`src/rtl/accel_fifo_port.sv`:
```
// accel_fifo_port: accelerator-side endpoint of the controller put/get protocol.
// Two identical FIFOs are built from one generate body:
//   index 0 = "to" FIFO   (controller put_req -> accelerator acc_rd_req)
//   index 1 = "from" FIFO (accelerator acc_wr_req -> controller get_req)
// Each FIFO has a register array, wrapping pointers, an occupancy count and a
// registered read port with a one-cycle valid pulse per accepted pop.
module accel_fifo_port #(
   parameter int WIDTH = 32,
   parameter int DEPTH = 8,
   parameter int CNT_W = $clog2(DEPTH) + 1
) (
   input  logic             clk,
   input  logic             reset,
   input  logic             enable,
   input  logic             put_req,
   input  logic [WIDTH-1:0] put_data,
   output logic             to_empty,
   output logic             to_full,
   input  logic             get_req,
   output logic [WIDTH-1:0] get_data,
   output logic             get_valid,
   output logic             from_empty,
   output logic             from_full,
   input  logic             acc_rd_req,
   output logic [WIDTH-1:0] acc_rd_data,
   output logic             acc_rd_valid,
   input  logic             acc_wr_req,
   input  logic [WIDTH-1:0] acc_wr_data,
   output logic             put_ovf,
   output logic             get_udf
);

   localparam int               PTR_W    = $clog2(DEPTH);
   localparam logic [CNT_W-1:0] CNT_FULL = CNT_W'(DEPTH);

   // Per-FIFO control and data, indexed 0 = "to", 1 = "from".
   logic [1:0]            push;
   logic [1:0]            pop;
   logic [1:0]            empty;
   logic [1:0]            full;
   logic [1:0]            rd_valid;
   logic [1:0][WIDTH-1:0] wr_data;
   logic [1:0][WIDTH-1:0] rd_data;

   logic put_ovf_q, put_ovf_d;
   logic get_udf_q, get_udf_d;

   assign wr_data[0] = put_data;
   assign wr_data[1] = acc_wr_data;

   // Requests are gated by the registered flags only, so a full FIFO rejects a
   // push even when a pop happens in the same cycle (and likewise for empty).
   assign push[0] = enable & put_req & ~full[0];
   assign pop[0]  = acc_rd_req & ~empty[0];
   assign push[1] = acc_wr_req & ~full[1];
   assign pop[1]  = enable & get_req & ~empty[1];

   genvar gi;
   generate
      for (gi = 0; gi < 2; gi++) begin : g_fifo
         logic [WIDTH-1:0] mem_q [DEPTH];
         logic [PTR_W-1:0] wr_ptr_q, wr_ptr_d;
         logic [PTR_W-1:0] rd_ptr_q, rd_ptr_d;
         logic [CNT_W-1:0] cnt_q, cnt_d;
         logic [WIDTH-1:0] data_q, data_d;
         logic             valid_q, valid_d;

         // Next-state: advance pointers on accepted ops, capture popped word.
         always_comb begin
            wr_ptr_d = wr_ptr_q;
            rd_ptr_d = rd_ptr_q;
            cnt_d    = cnt_q;
            data_d   = data_q;
            valid_d  = pop[gi];
            if (push[gi]) begin
               wr_ptr_d = wr_ptr_q + PTR_W'(1);
            end
            if (pop[gi]) begin
               rd_ptr_d = rd_ptr_q + PTR_W'(1);
               data_d   = mem_q[rd_ptr_q];
            end
            case ({push[gi], pop[gi]})
               2'b10:   cnt_d = cnt_q + CNT_W'(1);
               2'b01:   cnt_d = cnt_q - CNT_W'(1);
               default: cnt_d = cnt_q;
            endcase
         end

         // State register with immediate clear on reset.
         always_ff @(posedge clk or negedge reset) begin
            if (!reset) begin
               wr_ptr_q <= '0;
               rd_ptr_q <= '0;
               cnt_q    <= '0;
               data_q   <= '0;
               valid_q  <= 1'b0;
            end else begin
               wr_ptr_q <= wr_ptr_d;
               rd_ptr_q <= rd_ptr_d;
               cnt_q    <= cnt_d;
               data_q   <= data_d;
               valid_q  <= valid_d;
            end
         end

         // Storage array: contents need no reset, only accepted pushes write.
         always_ff @(posedge clk) begin
            if (push[gi]) begin
               mem_q[wr_ptr_q] <= wr_data[gi];
            end
         end

         assign empty[gi]    = (cnt_q == '0);
         assign full[gi]     = (cnt_q == CNT_FULL);
         assign rd_data[gi]  = data_q;
         assign rd_valid[gi] = valid_q;
      end
   endgenerate

   // Sticky protocol-error flags, only armed while the controller is enabled.
   always_comb begin
      put_ovf_d = put_ovf_q | (enable & put_req & full[0]);
      get_udf_d = get_udf_q | (enable & get_req & empty[1]);
   end

   // Error flag registers, cleared only by reset.
   always_ff @(posedge clk or negedge reset) begin
      if (!reset) begin
         put_ovf_q <= 1'b0;
         get_udf_q <= 1'b0;
      end else begin
         put_ovf_q <= put_ovf_d;
         get_udf_q <= get_udf_d;
      end
   end

   assign to_empty     = empty[0];
   assign to_full      = full[0];
   assign from_empty   = empty[1];
   assign from_full    = full[1];
   assign acc_rd_data  = rd_data[0];
   assign acc_rd_valid = rd_valid[0];
   assign get_data     = rd_data[1];
   assign get_valid    = rd_valid[1];
   assign put_ovf      = put_ovf_q;
   assign get_udf      = get_udf_q;

endmodule

```
`config.mk`:
```
export PLATFORM = ihp-sg13g2
export DESIGN_NAME = accel_fifo_port
export DESIGN_NICKNAME = d
export VERILOG_FILES = /design/src/rtl/accel_fifo_port.sv
export SDC_FILE = /design/constraint.sdc
export NUM_CORES = 1
export LEC_CHECK = 0
export ABC_AREA = 1
export ABC_CLOCK_PERIOD_IN_PS = 1300
export BUFFER_PORTS_ARGS = -buffer_cell sg13g2_buf_1
export CORE_ASPECT_RATIO = 1.1
export CORE_MARGIN = 20
export CORE_UTILIZATION = 45
export DETAILED_ROUTE_END_ITERATION = 6
export RECOVER_POWER = 100
export SLEW_MARGIN = 20
export SYNTH_ARGS = -nofsm -noshare
export SYNTH_HDL_FRONTEND = slang
export SYNTH_SLANG_ARGS = --single-unit
```
`constraint.sdc`:
```
create_clock -name clk -period 1.3 [get_ports clk]
set_input_delay 0.13 -clock clk [delete_from_list [all_inputs] [get_ports clk]]
set_output_delay 0.13 -clock clk [all_outputs]
set_load 0.01 [all_outputs]
```
`ihp-sg13g2_excerpts/config.mk`:
```
# From ihp-sg13g2/config.mk (excerpt)
# A value set with ?= is a default, which the design's own settings replace.
export DONT_USE_CELLS += \
sg13g2_lgcp_1 \
sg13g2_sighold \
sg13g2_slgcp_1 \
sg13g2_dfrbp_2
export CORE_MARGIN ?= 17.5
export PLACE_DENSITY ?= 0.65
export MIN_ROUTING_LAYER    ?= Metal2
export MAX_ROUTING_LAYER    ?= Metal5
```
`ihp-sg13g2_excerpts/tech.lef`:
```
# From ihp-sg13g2/lef/sg13g2_tech.lef (excerpt)
LAYER Metal1
  TYPE ROUTING ;
  DIRECTION HORIZONTAL ;
  PITCH 0.42 ;
  WIDTH 0.16 ;
END Metal1
LAYER Metal2
  TYPE ROUTING ;
  DIRECTION VERTICAL ;
  PITCH 0.48 ;
  WIDTH 0.20 ;
END Metal2
LAYER Metal3
  TYPE ROUTING ;
  DIRECTION HORIZONTAL ;
  PITCH 0.42 ;
  WIDTH 0.20 ;
END Metal3
LAYER Metal4
  TYPE ROUTING ;
  DIRECTION VERTICAL ;
  PITCH 0.48 ;
  WIDTH 0.20 ;
END Metal4
LAYER Metal5
  TYPE ROUTING ;
  DIRECTION HORIZONTAL ;
  PITCH 0.42 ;
  WIDTH 0.20 ;
END Metal5
# From ihp-sg13g2/lef/sg13g2_stdcell.lef (excerpt)
SITE CoreSite
  CLASS CORE ;
  SIZE 0.48 BY 3.78 ;
END CoreSite
```
`ihp-sg13g2_excerpts/setRC.tcl`:
```
# From ihp-sg13g2/setRC.tcl (excerpt)
# kohm/um and pF/um, for estimates until the routed wires are extracted.
set_layer_rc -layer Metal2 -resistance 2.53519E-03 -capacitance 1.69121E-04
set_layer_rc -layer Metal3 -resistance 1.54329E-03 -capacitance 1.82832E-04
set_layer_rc -layer Metal4 -resistance 6.31424E-04 -capacitance 1.66454E-04
set_layer_rc -layer Metal5 -resistance 6.84051E-04 -capacitance 8.57431E-05
set_wire_rc -signal -resistance 2.07259E-03 -capacitance 1.73072E-04
set_wire_rc -clock -resistance 2.48603E-03 -capacitance 1.44812E-04
```
`ihp-sg13g2_excerpts/cells.lib`:
```
/* Parts of the Liberty data used for synthesis and timing (excerpt, values as in the source).
   Cells: for some kinds of gate, the type with the most total area after synthesis (run 1). Some
   cells of the worst setup path after layout (run 1) are included. Delay tables are given for some
   arcs of that path. Further tables are examples, with their first few index points only.
   Everything else is left out. */
/* ihp-sg13g2/lib/sg13g2_stdcell_typ_1p20V_25C.lib */
library (sg13g2_stdcell_typ_1p20V_25C) {
  delay_model : table_lookup;
  capacitive_load_unit (1,pf);
  leakage_power_unit : "1pW";
  time_unit : "1ns";
  voltage_unit : "1V";
  nom_temperature : 25;
  nom_voltage : 1.2;
  operating_conditions (sg13g2_stdcell_typ_1p20V_25C) {
    process : 1;
    temperature : 25;
    voltage : 1.2;
  }
  power_lut_template (POWER_7x7ds1) {
    variable_1 : input_transition_time;
    variable_2 : total_output_net_capacitance;
  }
  lu_table_template (TIMING_DELAY_7x7ds1) {
    variable_1 : input_net_transition;
    variable_2 : total_output_net_capacitance;
  }
  power_lut_template (passive_POWER_7x1ds1) {
    variable_1 : input_transition_time;
  }
  cell (sg13g2_a21oi_1) {
    area : 9.072;
    cell_leakage_power : 114.477;
    pin (Y) {
      direction : "output";
      function : "!((A1*A2)+B1)";
    }
    pin (A1) {
      direction : "input";
      capacitance : 0.00301392;
    }
    pin (A2) {
      direction : "input";
      capacitance : 0.00304949;
    }
    pin (B1) {
      direction : "input";
      capacitance : 0.00287829;
    }
  }
  cell (sg13g2_a21oi_2) {
    area : 14.5152;
    pin (Y) {
      direction : "output";
      function : "!((A1*A2)+B1)";
      timing () {
        related_pin : "A1";
        timing_sense : negative_unate;
        timing_type : combinational;
        cell_rise (TIMING_DELAY_7x7ds1) {
          index_1 ("0.0186, 0.0966, 0.174, 0.3294, 0.6408, 1.263, 2.5074");
          index_2 ("0.001, 0.0468, 0.078, 0.1296, 0.216, 0.36, 0.6");
          values ( \
            "0.0426892, 0.17852, 0.269002, 0.418546, 0.668609, 1.08553, 1.78121", \
            "0.0672979, 0.210893, 0.301835, 0.45173, 0.702437, 1.11971, 1.81559", \
            "0.0802396, 0.238021, 0.330107, 0.480263, 0.7311, 1.14825, 1.84389", \
            "0.0951889, 0.285704, 0.384, 0.537452, 0.789222, 1.20678, 1.90207", \
            "0.110399, 0.361723, 0.476112, 0.64425, 0.905577, 1.32634, 2.02224", \
            "0.124845, 0.46811, 0.612654, 0.813549, 1.10723, 1.55231, 2.25791", \
            "0.1438, 0.608124, 0.804323, 1.06648, 1.4228, 1.93615, 2.69882" \
          );
        }
      }
    }
    pin (A1) {
      direction : "input";
      capacitance : 0.00581304;
    }
    pin (A2) {
      direction : "input";
      capacitance : 0.00608028;
    }
    pin (B1) {
      direction : "input";
      capacitance : 0.00564011;
    }
  }
  cell (sg13g2_dfrbpq_1) {
    area : 48.9888;
    cell_leakage_power : 510.516;
    pin (Q) {
      direction : "output";
      function : "IQ";
    }
    pin (CLK) {
      direction : "input";
      capacitance : 0.00276968;
      internal_power () {
        rise_power (passive_POWER_7x1ds1) {
          index_1 ("0.0186, 0.0966");
          values ( \
            "0.0110468, 0.0106605" \
          );
        }
      }
    }
    pin (D) {
      direction : "input";
      capacitance : 0.00141962;
    }
    pin (RESET_B) {
      direction : "input";
      capacitance : 0.00508666;
    }
    ff (IQ,IQN) {
      clear : "RESET_B'";
      clocked_on : "CLK";
      next_state : "D";
    }
  }
  cell (sg13g2_dfrbpq_2) {
    area : 50.8032;
    pin (Q) {
      direction : "output";
      function : "IQ";
      timing () {
        related_pin : "CLK";
        timing_sense : non_unate;
        timing_type : rising_edge;
        cell_rise (TIMING_DELAY_7x7ds1) {
          index_1 ("0.0186, 0.0966, 0.174, 0.3294, 0.6408, 1.263, 2.5074");
          index_2 ("0.001, 0.0468, 0.078, 0.1296, 0.216, 0.36, 0.6");
          values ( \
            "0.167479, 0.239245, 0.282804, 0.354412, 0.474129, 0.673521, 1.006", \
            "0.205028, 0.276785, 0.320311, 0.392013, 0.511729, 0.711206, 1.04357", \
            "0.230715, 0.302456, 0.345941, 0.417511, 0.537241, 0.736556, 1.0695", \
            "0.269105, 0.340814, 0.384362, 0.455974, 0.575667, 0.774967, 1.10725", \
            "0.3243, 0.396061, 0.439583, 0.511148, 0.630938, 0.830225, 1.16242", \
            "0.400433, 0.47233, 0.515871, 0.587529, 0.707205, 0.906748, 1.23883", \
            "0.502744, 0.575123, 0.618683, 0.690349, 0.810033, 1.00941, 1.34157" \
          );
        }
      }
    }
    pin (CLK) {
      direction : "input";
      capacitance : 0.00277906;
    }
    pin (D) {
      direction : "input";
      capacitance : 0.00142328;
    }
    pin (RESET_B) {
      direction : "input";
      capacitance : 0.00513072;
    }
    ff (IQ,IQN) {
      clear : "RESET_B'";
      clocked_on : "CLK";
      next_state : "D";
    }
  }
  cell (sg13g2_nand2_1) {
    area : 7.2576;
    cell_leakage_power : 81.2456;
    pin (Y) {
      direction : "output";
      function : "!(A*B)";
    }
    pin (A) {
      direction : "input";
      capacitance : 0.00288593;
    }
    pin (B) {
      direction : "input";
      capacitance : 0.00297812;
    }
  }
  cell (sg13g2_o21ai_1) {
    area : 9.072;
    cell_leakage_power : 126.64;
    pin (Y) {
      direction : "output";
      function : "!((A1+A2)*B1)";
      internal_power () {
        related_pin : "B1";
        rise_power (POWER_7x7ds1) {
          index_1 ("0.0186, 0.0966, 0.174");
          index_2 ("0.001, 0.0234, 0.039");
          values ( \
            "0.00172614, 0.00224959, 0.00224182", \
            "0.00156982, 0.00200902, 0.00204874", \
            "0.00172095, 0.00186158, 0.00200056" \
          );
        }
      }
    }
    pin (A1) {
      direction : "input";
      capacitance : 0.00337155;
    }
    pin (A2) {
      direction : "input";
      capacitance : 0.0033406;
    }
    pin (B1) {
      direction : "input";
      capacitance : 0.00320963;
    }
  }
}
```
== Use of the excerpt's cells after synthesis (run 1) ==
{| class="wikitable"
|+ Cells by type
! cell type !! count !! total area (um^2)
|-
| dfrbpq_1 || 600 || 29393.3
|-
| o21ai_1 || 566 || 5134.8
|-
| nand2_1 || 488 || 3541.7
|-
| a21oi_1 || 327 || 2966.5
|-
| a21oi_2 || 1 || 14.5
|-
| other types (24) || 1168 || 10654.4
|-
| total || 3150 || 51705.2
|}

== Worst setup path after layout (run 1), arc by arc ==
Loads are pin plus wire capacitance. Wire resistance can move a delay away from a plain table lookup.

* Path kind: reg-to-reg
* Launch clock arrival: 0.3330 ns

{| class="wikitable"
|+ Arcs
! cell type !! arc !! edge in and out !! input wire delay (ns) !! slew at the input (ns) !! load capacitance (pF) !! arc delay (ns) !! arrival at the output (ns)
|-
| dfrbpq_2 || CLK->Q || rise->rise || 0.0000 || 0.0249 || 0.0161 || 0.1941 || 0.5271
|-
| nor3_1 || C->Y || rise->fall || 0.0001 || 0.0455 || 0.0100 || 0.0550 || 0.5822
|-
| a21oi_2 || A1->Y || fall->rise || 0.0001 || 0.0470 || 0.0263 || 0.1278 || 0.7101
|-
| buf_1 || A->X || rise->rise || 0.0008 || 0.1314 || 0.0067 || 0.1094 || 0.8202
|-
| nand2_2 || A->Y || rise->fall || 0.0001 || 0.0400 || 0.0360 || 0.1143 || 0.9346
|-
| nor3_2 || B->Y || fall->rise || 0.0008 || 0.1197 || 0.0153 || 0.1599 || 1.0952
|-
| buf_2 || A->X || rise->rise || 0.0002 || 0.1339 || 0.0229 || 0.1393 || 1.2347
|-
| buf_16 || A->X || rise->rise || 0.0005 || 0.0593 || 0.0940 || 0.0927 || 1.3279
|-
| buf_16 || A->X || rise->rise || 0.0036 || 0.0379 || 0.0282 || 0.0706 || 1.4021
|-
| buf_16 || A->X || rise->rise || 0.0006 || 0.0217 || 0.0555 || 0.0678 || 1.4706
|-
| nand2_2 || A->Y || rise->fall || 0.0016 || 0.0271 || 0.0041 || 0.0370 || 1.5092
|-
| o21ai_1 || B1->Y || fall->rise || 0.0000 || 0.0293 || 0.0040 || 0.0401 || 1.5493
|}

* Data arrival time: 1.5493 ns
* Required time: 1.5154 ns
* Path slack: -0.0339 ns

==> results by group, run 1 <==
Worst setup path
  – Critical path's slowest cell: dfrbpq_2
  – Worst EP arrival: 1.55 ns
  – Critical path's largest stage delay: 0.19 ns
  – Worst-path fanout max: 8
  – Critical Path End Type: flop
  – Critical path cell sequence: nor3_1 -> a21oi_2 -> buf_1 -> nand2_2 -> nor3_2 -> buf_2 -> buf_16 -> buf_16 -> buf_16 -> nand2_2 -> o21ai_1
  – Worst Path Required: 1.52 ns
  – Crit path top cell by count: buf_16
  – Crit path launch type: flop
  – WS Path Type: flop to flop

GRT
  – Global routing usage on Metal2: 21.7%
  – Metal4 global-route usage: 0.0563%
  – Initial antenna violation count: 0
  – Global routing's busiest layer: Metal2
  – Vias in the first global route: 22900
  – Global-route wire length before repair: 150000 um
  – Aggregate global routing overflow: 0
  – Routing usage on Metal3: 14.0%
  – Largest net degree at the start of global routing: 17
  – Gr usage total: 8.74%

Synthesis
  – Mapped Area: 51700 um^2
  – Sequential share of the synthesized area: 56.8%
  – Synth top area cells: dfrbpq_1 (57%), o21ai_1 (9.9%), nand2_1 (6.8%), a21oi_1 (5.7%), inv_1 (4.5%)
  – Synth warn: 1
  – Synth Register Bits: 600
  – Cell variety after synth: 29
  – Avg Inst Size Synth: 16.4 um^2
  – Synth Instances: 3150
  – Synth area leader: dfrbpq_1
  – Top cell type's share of synthesized area: 56.8%

STA
  – Least-Margin Pin Slew: 0.407 ns
  – Crit path time final: 1.33 ns
  – Max-fanout violation count: 1
  – Fin crit share: 103%
  – Fmax achieved: 750 MHz
  – Post-Route Skew: 0.0208 ns
  – Final Max Tran Viols: 0
  – Max-slew headroom: 83.8%
  – RSZ-0062 raised after global routing: yes
  – Final Hold Fails: 0
  – Final setup viols: 20
  – Worst hold slack: 0.0907 ns
  – Setup TNS: -0.323 ns
  – Final worst slack: -0.0339 ns

Status
  – Status: complete, but fails checks
  – Failing checks: max-fanout violations, negative setup slack

Placement
  – I/O Buffers: 142
  – Placer Congestion: 0.487
  – Post-Place Cells: 3960
  – DP Wirelength: 72000 um

Floorplan
  – Ports: 143
  – Die H: 396 um
  – Die ar.: 144000 um^2
  – Initial core utilization: 45.5%
  – # Taps: 0
  – Die span in x: 363 um
  – FP Rows: 93
  – Core area: 114000 um^2

Finish
  – Most frequent cells in the layout: dfrbpq_1 (592), o21ai_1 (566), tiehi (512)
  – N_diodes: 0
  – Commonest non-fill, non-tap cell in the layout: dfrbpq_1
  – Final std cells w/o fill: 4199
  – Layout area overhead: 31.0%
  – Final net count: 4267
  – Share of post-route cells with drive strength above 1: 16.7%

Flow run
  – Max-cap violations: 0

Power
  – Power Dens Cells: 1130 nW/um^2
  – Combinational power share: 26.4%
  – Switching Share: 25.4%
  – Total chip power: 76800 uW
  – Leak: 3.43 uW
  – Clock share of power: 21.4%
  – Sequential share of power: 52.3%
  – VDD IR-drop max: 26300 uV
  – P_int: 57200 uW
  – Psw: 19500 uW

Clock network
  – CTS tree: built
  – CTS Root Cell: buf_16
  – Max clock buf depth: 3
  – H-tree levels: 4
  – TritonCTS Buffers: 92
  – Clock transition at path regs: 0.03 ns
  – Skew-Pair Late Insertion Delay: 0.34 ns
  – Clock Sinks: 600

Detailed routing
  – Vias: 22800
  – Vias per cell: 5.44
  – DRT iter0 DRCs: 1029
  – Routed wire length: 101000 um
  – Residual DRC: 0
  – Pre-antenna DRT Iters: 5
  – Wire per inst: 24.1 um
  – Final antenna-violating net count: 0

Worst hold path
  – Hold crit path type: input port to flop
metrics by stage:
step           utilization (%)  setup WS, ns  area (um^2)
3_5_place_dp              50.4        -0.162        57200
6_report                  59.7       -0.0339        67800
3_3_place_gp              50.3       -0.0251        57200
5_1_grt                   59.7        -0.151        67800
2_1_floorplan                -         0.190        55400
4_1_cts                   55.3       -0.0444        62800
flip-flops by register name, summed over array words and instances (netlist names):
name and count:
get_data 32, g_fifo.cnt_q 8, put_ovf 1, acc_rd_valid 1, get_udf 1, g_fifo.mem_q 512
acc_rd_data 32, g_fifo.rd_ptr_q 6, get_valid 1, g_fifo.wr_ptr_q 6
power groups by stage:
stage / Sequential [uW] / Clock, uW / Combinational [uW]
2_1_floorplan: 39600 / 0 / 12400
3_3_place_gp: 40000 / 0 / 17300
3_5_place_dp: 40200 / 0 / 17600
4_1_cts: 40100 / 16600 / 18100
5_1_grt: 40700 / 17300 / 22700
6_report: 40100 / 16400 / 20200
worst max-delay path, delay by kind of cell, from the launching register on:
kind / cells / cell delay (ns)
buf+inv: 5 / 0.48
compound gates: 2 / 0.17
simple gates: 4 / 0.37
flops: 1 / 0.19
area by class of cell:
type                            count  area, um^2
Clock buffer                       97        4400
Fill cell                        5760       45800
Inverter                          431        2360
Multi-Input combinational cell   1866       17000
Sequential cell                   600       29400
Tie cell                          512        3720
Timing Repair Buffer              693       10800
final timing paths:
check / start / endpoint / slack, ns / cells past startpoint
worst min register to register: put_ovf / put_ovf / 0.28 / 1
worst min-delay path: put_data[8] / g_fifo[0].mem_q[1][8] / 0.09 / 3
worst max register to register: g_fifo[1].cnt_q[0] / g_fifo[1].mem_q[5][16] / -0.03 / 11
max in group asynchronous: reset / acc_rd_data[4] / 0.35 / 4
worst max-delay path: g_fifo[1].cnt_q[0] / g_fifo[1].mem_q[5][16] / -0.03 / 11
min in group asynchronous: reset / acc_rd_data[26] / 0.33 / 2
per-layer routing:
metal,routed length [um],vias up
Metal2,56300,10200
Metal1,-,12300
Metal3,42300,357
Metal5,0,-
Metal4,2530,2
synthesized netlist by cell type:
master    instances
a221oi_1          8
mux2_1            1
buf_8            86
buf_1            76
buf_4            24
nor3_2           15
nor2_2            5
buf_16            6
a21o_1            1
nor2_1          149
a21oi_2           1
o21ai_1         566
dfrbpq_1        600
nand2_1         488
nand2b_1          2
inv_2             4
xor2_1            2
buf_2            60
tiehi             1
inv_1           427
nand4_1           2
xnor2_1          13
a22oi_1          41
nand2b_2          3
nand2_2          44
nand3_1         188
nor3_1            8
a21oi_1         327
nor2b_1           2
cells by family (layout without fill, tap and decap cells):
group / count (synthesis) / in the layout / synth area share [%]
AOI/OAI and AO/OA: 944 / 944 / 16.8
xor gates and xnor gates: 15 / 15 / 0.421
buffers and inverters: 683 / 1221 / 11.8
DFF: 600 / 600 / 56.8
muxes: 1 / 1 / 0.0351
other: 1 / 512 / 0.0140
and+or+nand+nor: 906 / 906 / 14.1
repair_timing:
item,CTS,global route
hold endpoints to repair,66,0
hold buffers,35,0
setup buffers,32,87
setup endpoints to repair,93,449
gates resized for setup,65,528
pin swaps,12,27
No activity file was read; power rests on OpenSTA's default activity.
==> inputs of run 2 (changes only) <==
--- a/config.mk
+++ b/config.mk
@@ -8,10 +8,14 @@
 export ABC_AREA = 1
 export ABC_CLOCK_PERIOD_IN_PS = 1300
 export BUFFER_PORTS_ARGS = -buffer_cell sg13g2_buf_1
+export CELL_PAD_IN_SITES_DETAIL_PLACEMENT = 1
+export CELL_PAD_IN_SITES_GLOBAL_PLACEMENT = 2
 export CORE_ASPECT_RATIO = 1.1
 export CORE_MARGIN = 20
-export CORE_UTILIZATION = 45
+export CORE_UTILIZATION = 42
+export CTS_BUF_LIST = sg13g2_buf_4
 export DETAILED_ROUTE_END_ITERATION = 6
+export PLACE_DENSITY_LB_ADDON = 0.1
 export RECOVER_POWER = 100
 export SLEW_MARGIN = 20
 export SYNTH_ARGS = -nofsm -noshare
==> run 2 against run 1 <==
Against the previous run:
- the run still ends with max-fanout violations, negative setup slack unresolved
- worst setup slack lost 0.077 ns
- flip-flop and latch count is the same
- fmax shrank 5.4%
- global-route usage grew 1.0 points
- count of clock-buffer cells in the layout grew 32
==> results by group, run 2 (same netlist as run 1, synthesis figures left out) <==
Floorplan
  – Die span in x: 375 um
  – FP Rows: 96
  – # Taps: 0
  – Die ar.: 153000 um^2
  – Initial core utilization: 42.7%
  – Ports: 143
  – Core area: 121000 um^2
  – Die H: 408 um

STA
  – Final setup viols: 287
  – Final worst slack: -0.110 ns
  – Max-fanout violation count: 1
  – Least-Margin Pin Slew: 0.361 ns
  – Crit path time final: 1.41 ns
  – Final Max Tran Viols: 0
  – Final Hold Fails: 0
  – Post-Route Skew: 0.0235 ns
  – RSZ-0062 raised after global routing: yes
  – Fin crit share: 108%
  – Fmax achieved: 709 MHz
  – Worst hold slack: 0.107 ns
  – Max-slew headroom: 85.6%

Status
  – Status: complete, but fails checks
  – Failing checks: max-fanout violations, negative setup slack

Power
  – Leak: 3.36 uW
  – P_int: 51800 uW
  – Psw: 20500 uW
  – VDD IR-drop max: 21600 uV
  – Clock share of power: 11.7%
  – Combinational power share: 32.5%
  – Power Dens Cells: 1030 nW/um^2
  – Switching Share: 28.3%
  – Sequential share of power: 55.8%
  – Total chip power: 72200 uW

GRT
  – Largest net degree at the start of global routing: 17
  – Vias in the first global route: 25500
  – Initial antenna violation count: 1
  – Global-route wire length before repair: 179000 um
  – Aggregate global routing overflow: 0
  – Gr usage total: 9.77%

Detailed routing
  – Metal3 WL post-DR: 46600 um
  – Vias: 24000
  – Wire length on Metal2: 72200 um
  – Final antenna-violating net count: 0
  – Wire per inst: 27.7 um
  – Routed wire length: 121000 um
  – Pre-antenna DRT Iters: 4
  – Residual DRC: 0
  – DRT iter0 DRCs: 1068
  – Vias per cell: 5.49
  – Routed Metal4 length: 2220 um

Clock network
  – CTS tree: built
  – Max clock buf depth: 3
  – Clock transition at path regs: 0.05 ns
  – TritonCTS Buffers: 126
  – Clock Sinks: 600
  – Skew-Pair Late Insertion Delay: 0.55 ns
  – H-tree levels: 4
  – CTS Root Cell: buf_4

Finish
  – N_diodes: 0
  – Final Cell Area: 69900 um^2
  – Commonest non-fill, non-tap cell in the layout: dfrbpq_1
  – Max FFs per register: 512
  – Most frequent cells in the layout: dfrbpq_1 (590), o21ai_1 (566), tiehi (512)
  – Most flop-heavy register: g_fifo.mem_q
  – Fillers: 7789
  – Layout area overhead: 35.3%
  – Final net count: 4375
  – Share of post-route cells with drive strength above 1: 24.1%

Worst setup path
  – Worst-path fanout max: 8
  – WS Path Type: flop to flop
  – Worst EP arrival: 1.83 ns
  – Critical Path End Type: flop
  – Worst Reg-to-Reg Cells: 11
  – Reg-to-Reg Start: g_fifo[1].cnt_q[1]
  – Crit path launch type: flop
  – FF-to-FF End: g_fifo[1].mem_q[4][12]
  – Worst Path Required: 1.72 ns
  – Reg2reg setup slack: -0.11 ns

Placement
  – Placer Congestion: 0.494
  – Setup WS pre-CTS: -0.362 ns
  – DP Wirelength: 85700 um
  – Placed Area: 57400 um^2
  – I/O Buffers: 142

Flow run
  – Max-cap violations: 0

Worst hold path
  – Worst hold path startpoint: enable
  – Hold worst-path end: g_fifo[0].cnt_q[2]
  – Hold crit path type: input port to flop
  – Worst Hold Depth: 7
[run 2: final cells by class]
| type | count | area [um^2] | area share (%) |
|---|---|---|---|
| clock buffers | 129 | 1870 | 2.68 |
| multi-input cells | 1866 | 18100 | 25.8 |
| inverters | 431 | 2370 | 3.39 |
| clock inverters | 62 | 359 | 0.514 |
| flip-flops and latches | 600 | 29400 | 42.1 |
| repair buffers | 767 | 14100 | 20.2 |
| tie cells | 512 | 3720 | 5.31 |
[run 2: how the worst max path moves through the flow]
| stage | startpoint | end | slack [ns] | depth (start not counted) |
|---|---|---|---|---|
| finish | g_fifo[1].cnt_q[1] | g_fifo[1].mem_q[4][12] | -0.11 | 11 |
| CTS | g_fifo[1].cnt_q[1] | from_empty | -0.1 | 6 |
| global route | g_fifo[1].cnt_q[1] | g_fifo[1].mem_q[1][30] | -0.23 | 11 |
| floorplan | g_fifo[0].cnt_q[0] | g_fifo[0].mem_q[3][10] | 0.19 | 11 |
| detailed placement | g_fifo[0].cnt_q[1] | g_fifo[0].mem_q[4][14] | -0.36 | 11 |
| global placement | enable | g_fifo[0].mem_q[4][8] | -0.08 | 9 |
[run 2: stage by stage]
stage / cells / setup TNS (ns) / util, %
floorplan: 3661 / 0 / -
global placement: 3974 / -2.36 / 47.3
detailed placement: 3978 / -13.31 / 47.3
CTS: 4298 / -3.92 / 52.5
global route: 4367 / -64.23 / 57.7
finish: 4367 / -14.02 / 57.7
[run 2: layer usage]
metal | global-route usage (%) | vias up | share of wire [%]
Metal1 | - | 12600 | -
Metal3 | 14.4 | 274 | 38
Metal5 | 0 | - | 0.026
Metal4 | 0.0719 | 4 | 1.8
Metal2 | 25.9 | 11100 | 60
[run 2: power groups by stage]
stage	Combinational [uW]	Clock, uW	Sequential, uW
2_1_floorplan	12400	0	39600
3_3_place_gp	17900	0	40100
3_5_place_dp	18600	0	40400
4_1_cts	20100	8590	40100
5_1_grt	26000	9410	41000
6_report	23400	8480	40300
[run 2: worst max-delay path, cell delays in order, from the launching register on]
cell and delay [ns]:
dfrbpq_2 0.20, buf_1 0.08, nor3_2 0.05, a21oi_2 0.13
buf_2 0.13, nand2_2 0.08, buf_2 0.10, nor3_2 0.13
buf_8 0.18, buf_16 0.11, nor2_2 0.03, a21oi_2 0.06
[run 2: timing repair]
| action | in CTS | in global routing |
|---|---|---|
| gates resized for setup | 326 | 734 |
| setup buffers | 61 | 78 |
| pin swaps | 26 | 36 |
| setup endpoints to repair | 328 | 542 |
| hold buffers | 70 | 0 |
| endpoints found under the hold margin | 526 | 0 |
==> inputs of run 3 (changes only) <==
--- a/config.mk
+++ b/config.mk
@@ -15,7 +15,8 @@
 export CORE_UTILIZATION = 42
 export CTS_BUF_LIST = sg13g2_buf_4
 export DETAILED_ROUTE_END_ITERATION = 6
-export PLACE_DENSITY_LB_ADDON = 0.1
+export MAX_ROUTING_LAYER = Metal4
+export PLACE_DENSITY = 0.83
 export RECOVER_POWER = 100
 export SLEW_MARGIN = 20
 export SYNTH_ARGS = -nofsm -noshare
==> run 3 against run 2 <==
Against the previous run:
- the flow still finishes with violations (max-fanout violations, negative setup slack)
- combinational power decreased by 9.4%
- core utilization decreased by 3.0 points
- first-iteration DRC count decreased by 8.2%
- total power decreased by 3.0%
- largest cell class unchanged
- highest routed layer is now Metal4
==> results by group, run 3 (same netlist as run 1, synthesis figures left out) <==
Clock network
  – CTS tree: built
  – CTS Root Cell: buf_4
  – Clock Sinks: 600
  – Clock transition at path regs: 0.05 ns
  – H-tree levels: 4
  – TritonCTS Buffers: 126
  – Max clock buf depth: 3
  – Skew-Pair Late Insertion Delay: 0.55 ns

Status
  – Failing checks: max-fanout violations, negative setup slack
  – Status: complete, but fails checks

Floorplan
  – Initial core utilization: 42.7%
  – FP Rows: 96
  – Die H: 408 um
  – Ports: 143
  – Die ar.: 153000 um^2
  – Core area: 121000 um^2
  – Die span in x: 375 um
  – # Taps: 0

Detailed routing
  – Wire length on Metal2: 68900 um
  – Metal3 WL post-DR: 46200 um
  – DRT iter0 DRCs: 980
  – Routed wire length: 117000 um
  – Residual DRC: 0
  – Final antenna-violating net count: 0
  – Wire per inst: 27.2 um
  – Vias: 23800
  – Pre-antenna DRT Iters: 5
  – Routed Metal4 length: 2370 um
  – Vias per cell: 5.51

Finish
  – Final net count: 4314
  – Share of post-route cells with drive strength above 1: 18.7%
  – Most frequent cells in the layout: dfrbpq_1 (590), o21ai_1 (566), tiehi (512)
  – Final Cell Area: 66300 um^2
  – Most flop-heavy register: g_fifo.mem_q
  – Final Util: 54.7%
  – Max FFs per register: 512
  – Layout area overhead: 28.1%
  – Commonest non-fill, non-tap cell in the layout: dfrbpq_1

Power
  – Power Dens Cells: 1060 nW/um^2
  – VDD IR-drop max: 34400 uV
  – Leak: 3.48 uW
  – Total chip power: 70100 uW

STA
  – Final Hold Fails: 0
  – Crit path time final: 1.40 ns
  – Least-Margin Pin Slew: 0.311 ns
  – Final setup viols: 146
  – Final worst slack: -0.0961 ns
  – RSZ-0062 raised after global routing: yes
  – Final Max Tran Viols: 0
  – Max-fanout violation count: 1
  – Fmax achieved: 716 MHz
  – Fin crit share: 107%
  – Post-Route Skew: 0.0209 ns
  – Max-slew headroom: 87.6%

GRT
  – Vias in the first global route: 25500
  – Global-route wire length before repair: 178000 um
  – Gr usage total: 13.4%
  – Initial antenna violation count: 1
  – Aggregate global routing overflow: 0
  – Largest net degree at the start of global routing: 17

Worst setup path
  – Worst EP arrival: 1.81 ns
  – Critical path cell sequence: nor2_2 -> nand2_2 -> nor2_2 -> nor2_2 -> nand2b_2 -> buf_1 -> nor3_2 -> buf_2 -> buf_8 -> buf_1 -> nand2_2 -> o21ai_1
  – Crit path top cell by count: nor2_2
  – Critical Path End Type: flop
  – WS Path Type: flop to flop
  – Worst-path fanout max: 6
  – Critical path's largest stage delay: 0.19 ns
  – Crit path launch type: flop
  – Critical path's slowest cell: dfrbpq_2
  – Worst Path Required: 1.71 ns

Placement
  – DP Wirelength: 85600 um
  – Setup WS pre-CTS: -0.195 ns
  – I/O Buffers: 142
  – Placer Congestion: 0.617
  – Placed Area: 57300 um^2

Worst hold path
  – Hold crit path type: input port to flop

Flow run
  – Max-cap violations: 0
[run 3: final timing paths]
check	startpoint	to	slack (ns)	cells past startpoint
max	g_fifo[0].cnt_q[1]	g_fifo[0].mem_q[4][18]	-0.1	12
max reg2reg	g_fifo[0].cnt_q[1]	g_fifo[0].mem_q[4][18]	-0.1	12
min reg2reg	put_ovf	put_ovf	0.29	1
min in group asynchronous	reset	g_fifo[1].rd_ptr_q[2]	0.15	2
min	enable	get_data[2]	0.09	6
max in group asynchronous	reset	acc_rd_data[9]	0.71	3
[run 3: per-layer routing]
metal	up-vias	GRT usage, %	part of all wire (%)
Metal1	12500	-	-
Metal2	11000	25.4	59
Metal3	325	14.3	39
Metal4	0	0.0553	2.0
Metal5	-	-	0
[run 3: final cells by class]
class / count / area, um^2
Antenna cell: 1 / 5.44
Inverter: 431 / 2370
Fill cell: 8017 / 55000
Tie cell: 512 / 3720
Timing Repair Buffer: 706 / 11300
Multi-Input combinational cell: 1866 / 17100
Clock inverter: 69 / 445
Clock buffer: 129 / 1870
Sequential cell: 600 / 29400
[run 3: critical path: cells and delay by family (launching register included)]
kind	cells	cell delay [ns]
and+or+nand+nor	7	0.59
buffers and inverters	4	0.44
DFF	1	0.19
AOI/OAI and AO/OA	1	0.04
[run 3: metrics by stage]
stage,TNS (ns),hold slack [ns],cells
final,-5.59,0.0908,4314
after global routing,-30.40,0.0107,4314
after CTS,-4.48,-0.186,4267
after detailed placement,-7.92,0.282,3956
after global placement,-0.727,0.273,3955
after floorplan,0,0.227,3661
[run 3: power breakdown]
| group | total, uW | switching (uW) | internal (uW) |
|---|---|---|---|
| Clock | 8630 | 4770 | 3850 |
| Sequential | 40200 | 3030 | 37200 |
| Combinational | 21200 | 11900 | 9340 |
| Total | 70100 | 19700 | 50400 |
[run 3: what timing repair did]
action                                  in CTS  in global routing
gates resized for setup                    236                424
pin swaps                                   17                 28
endpoints found under the hold margin      523                  8
endpoints found under the setup margin     336                532
hold buffers                                69                  1
setup buffers                               45                 50
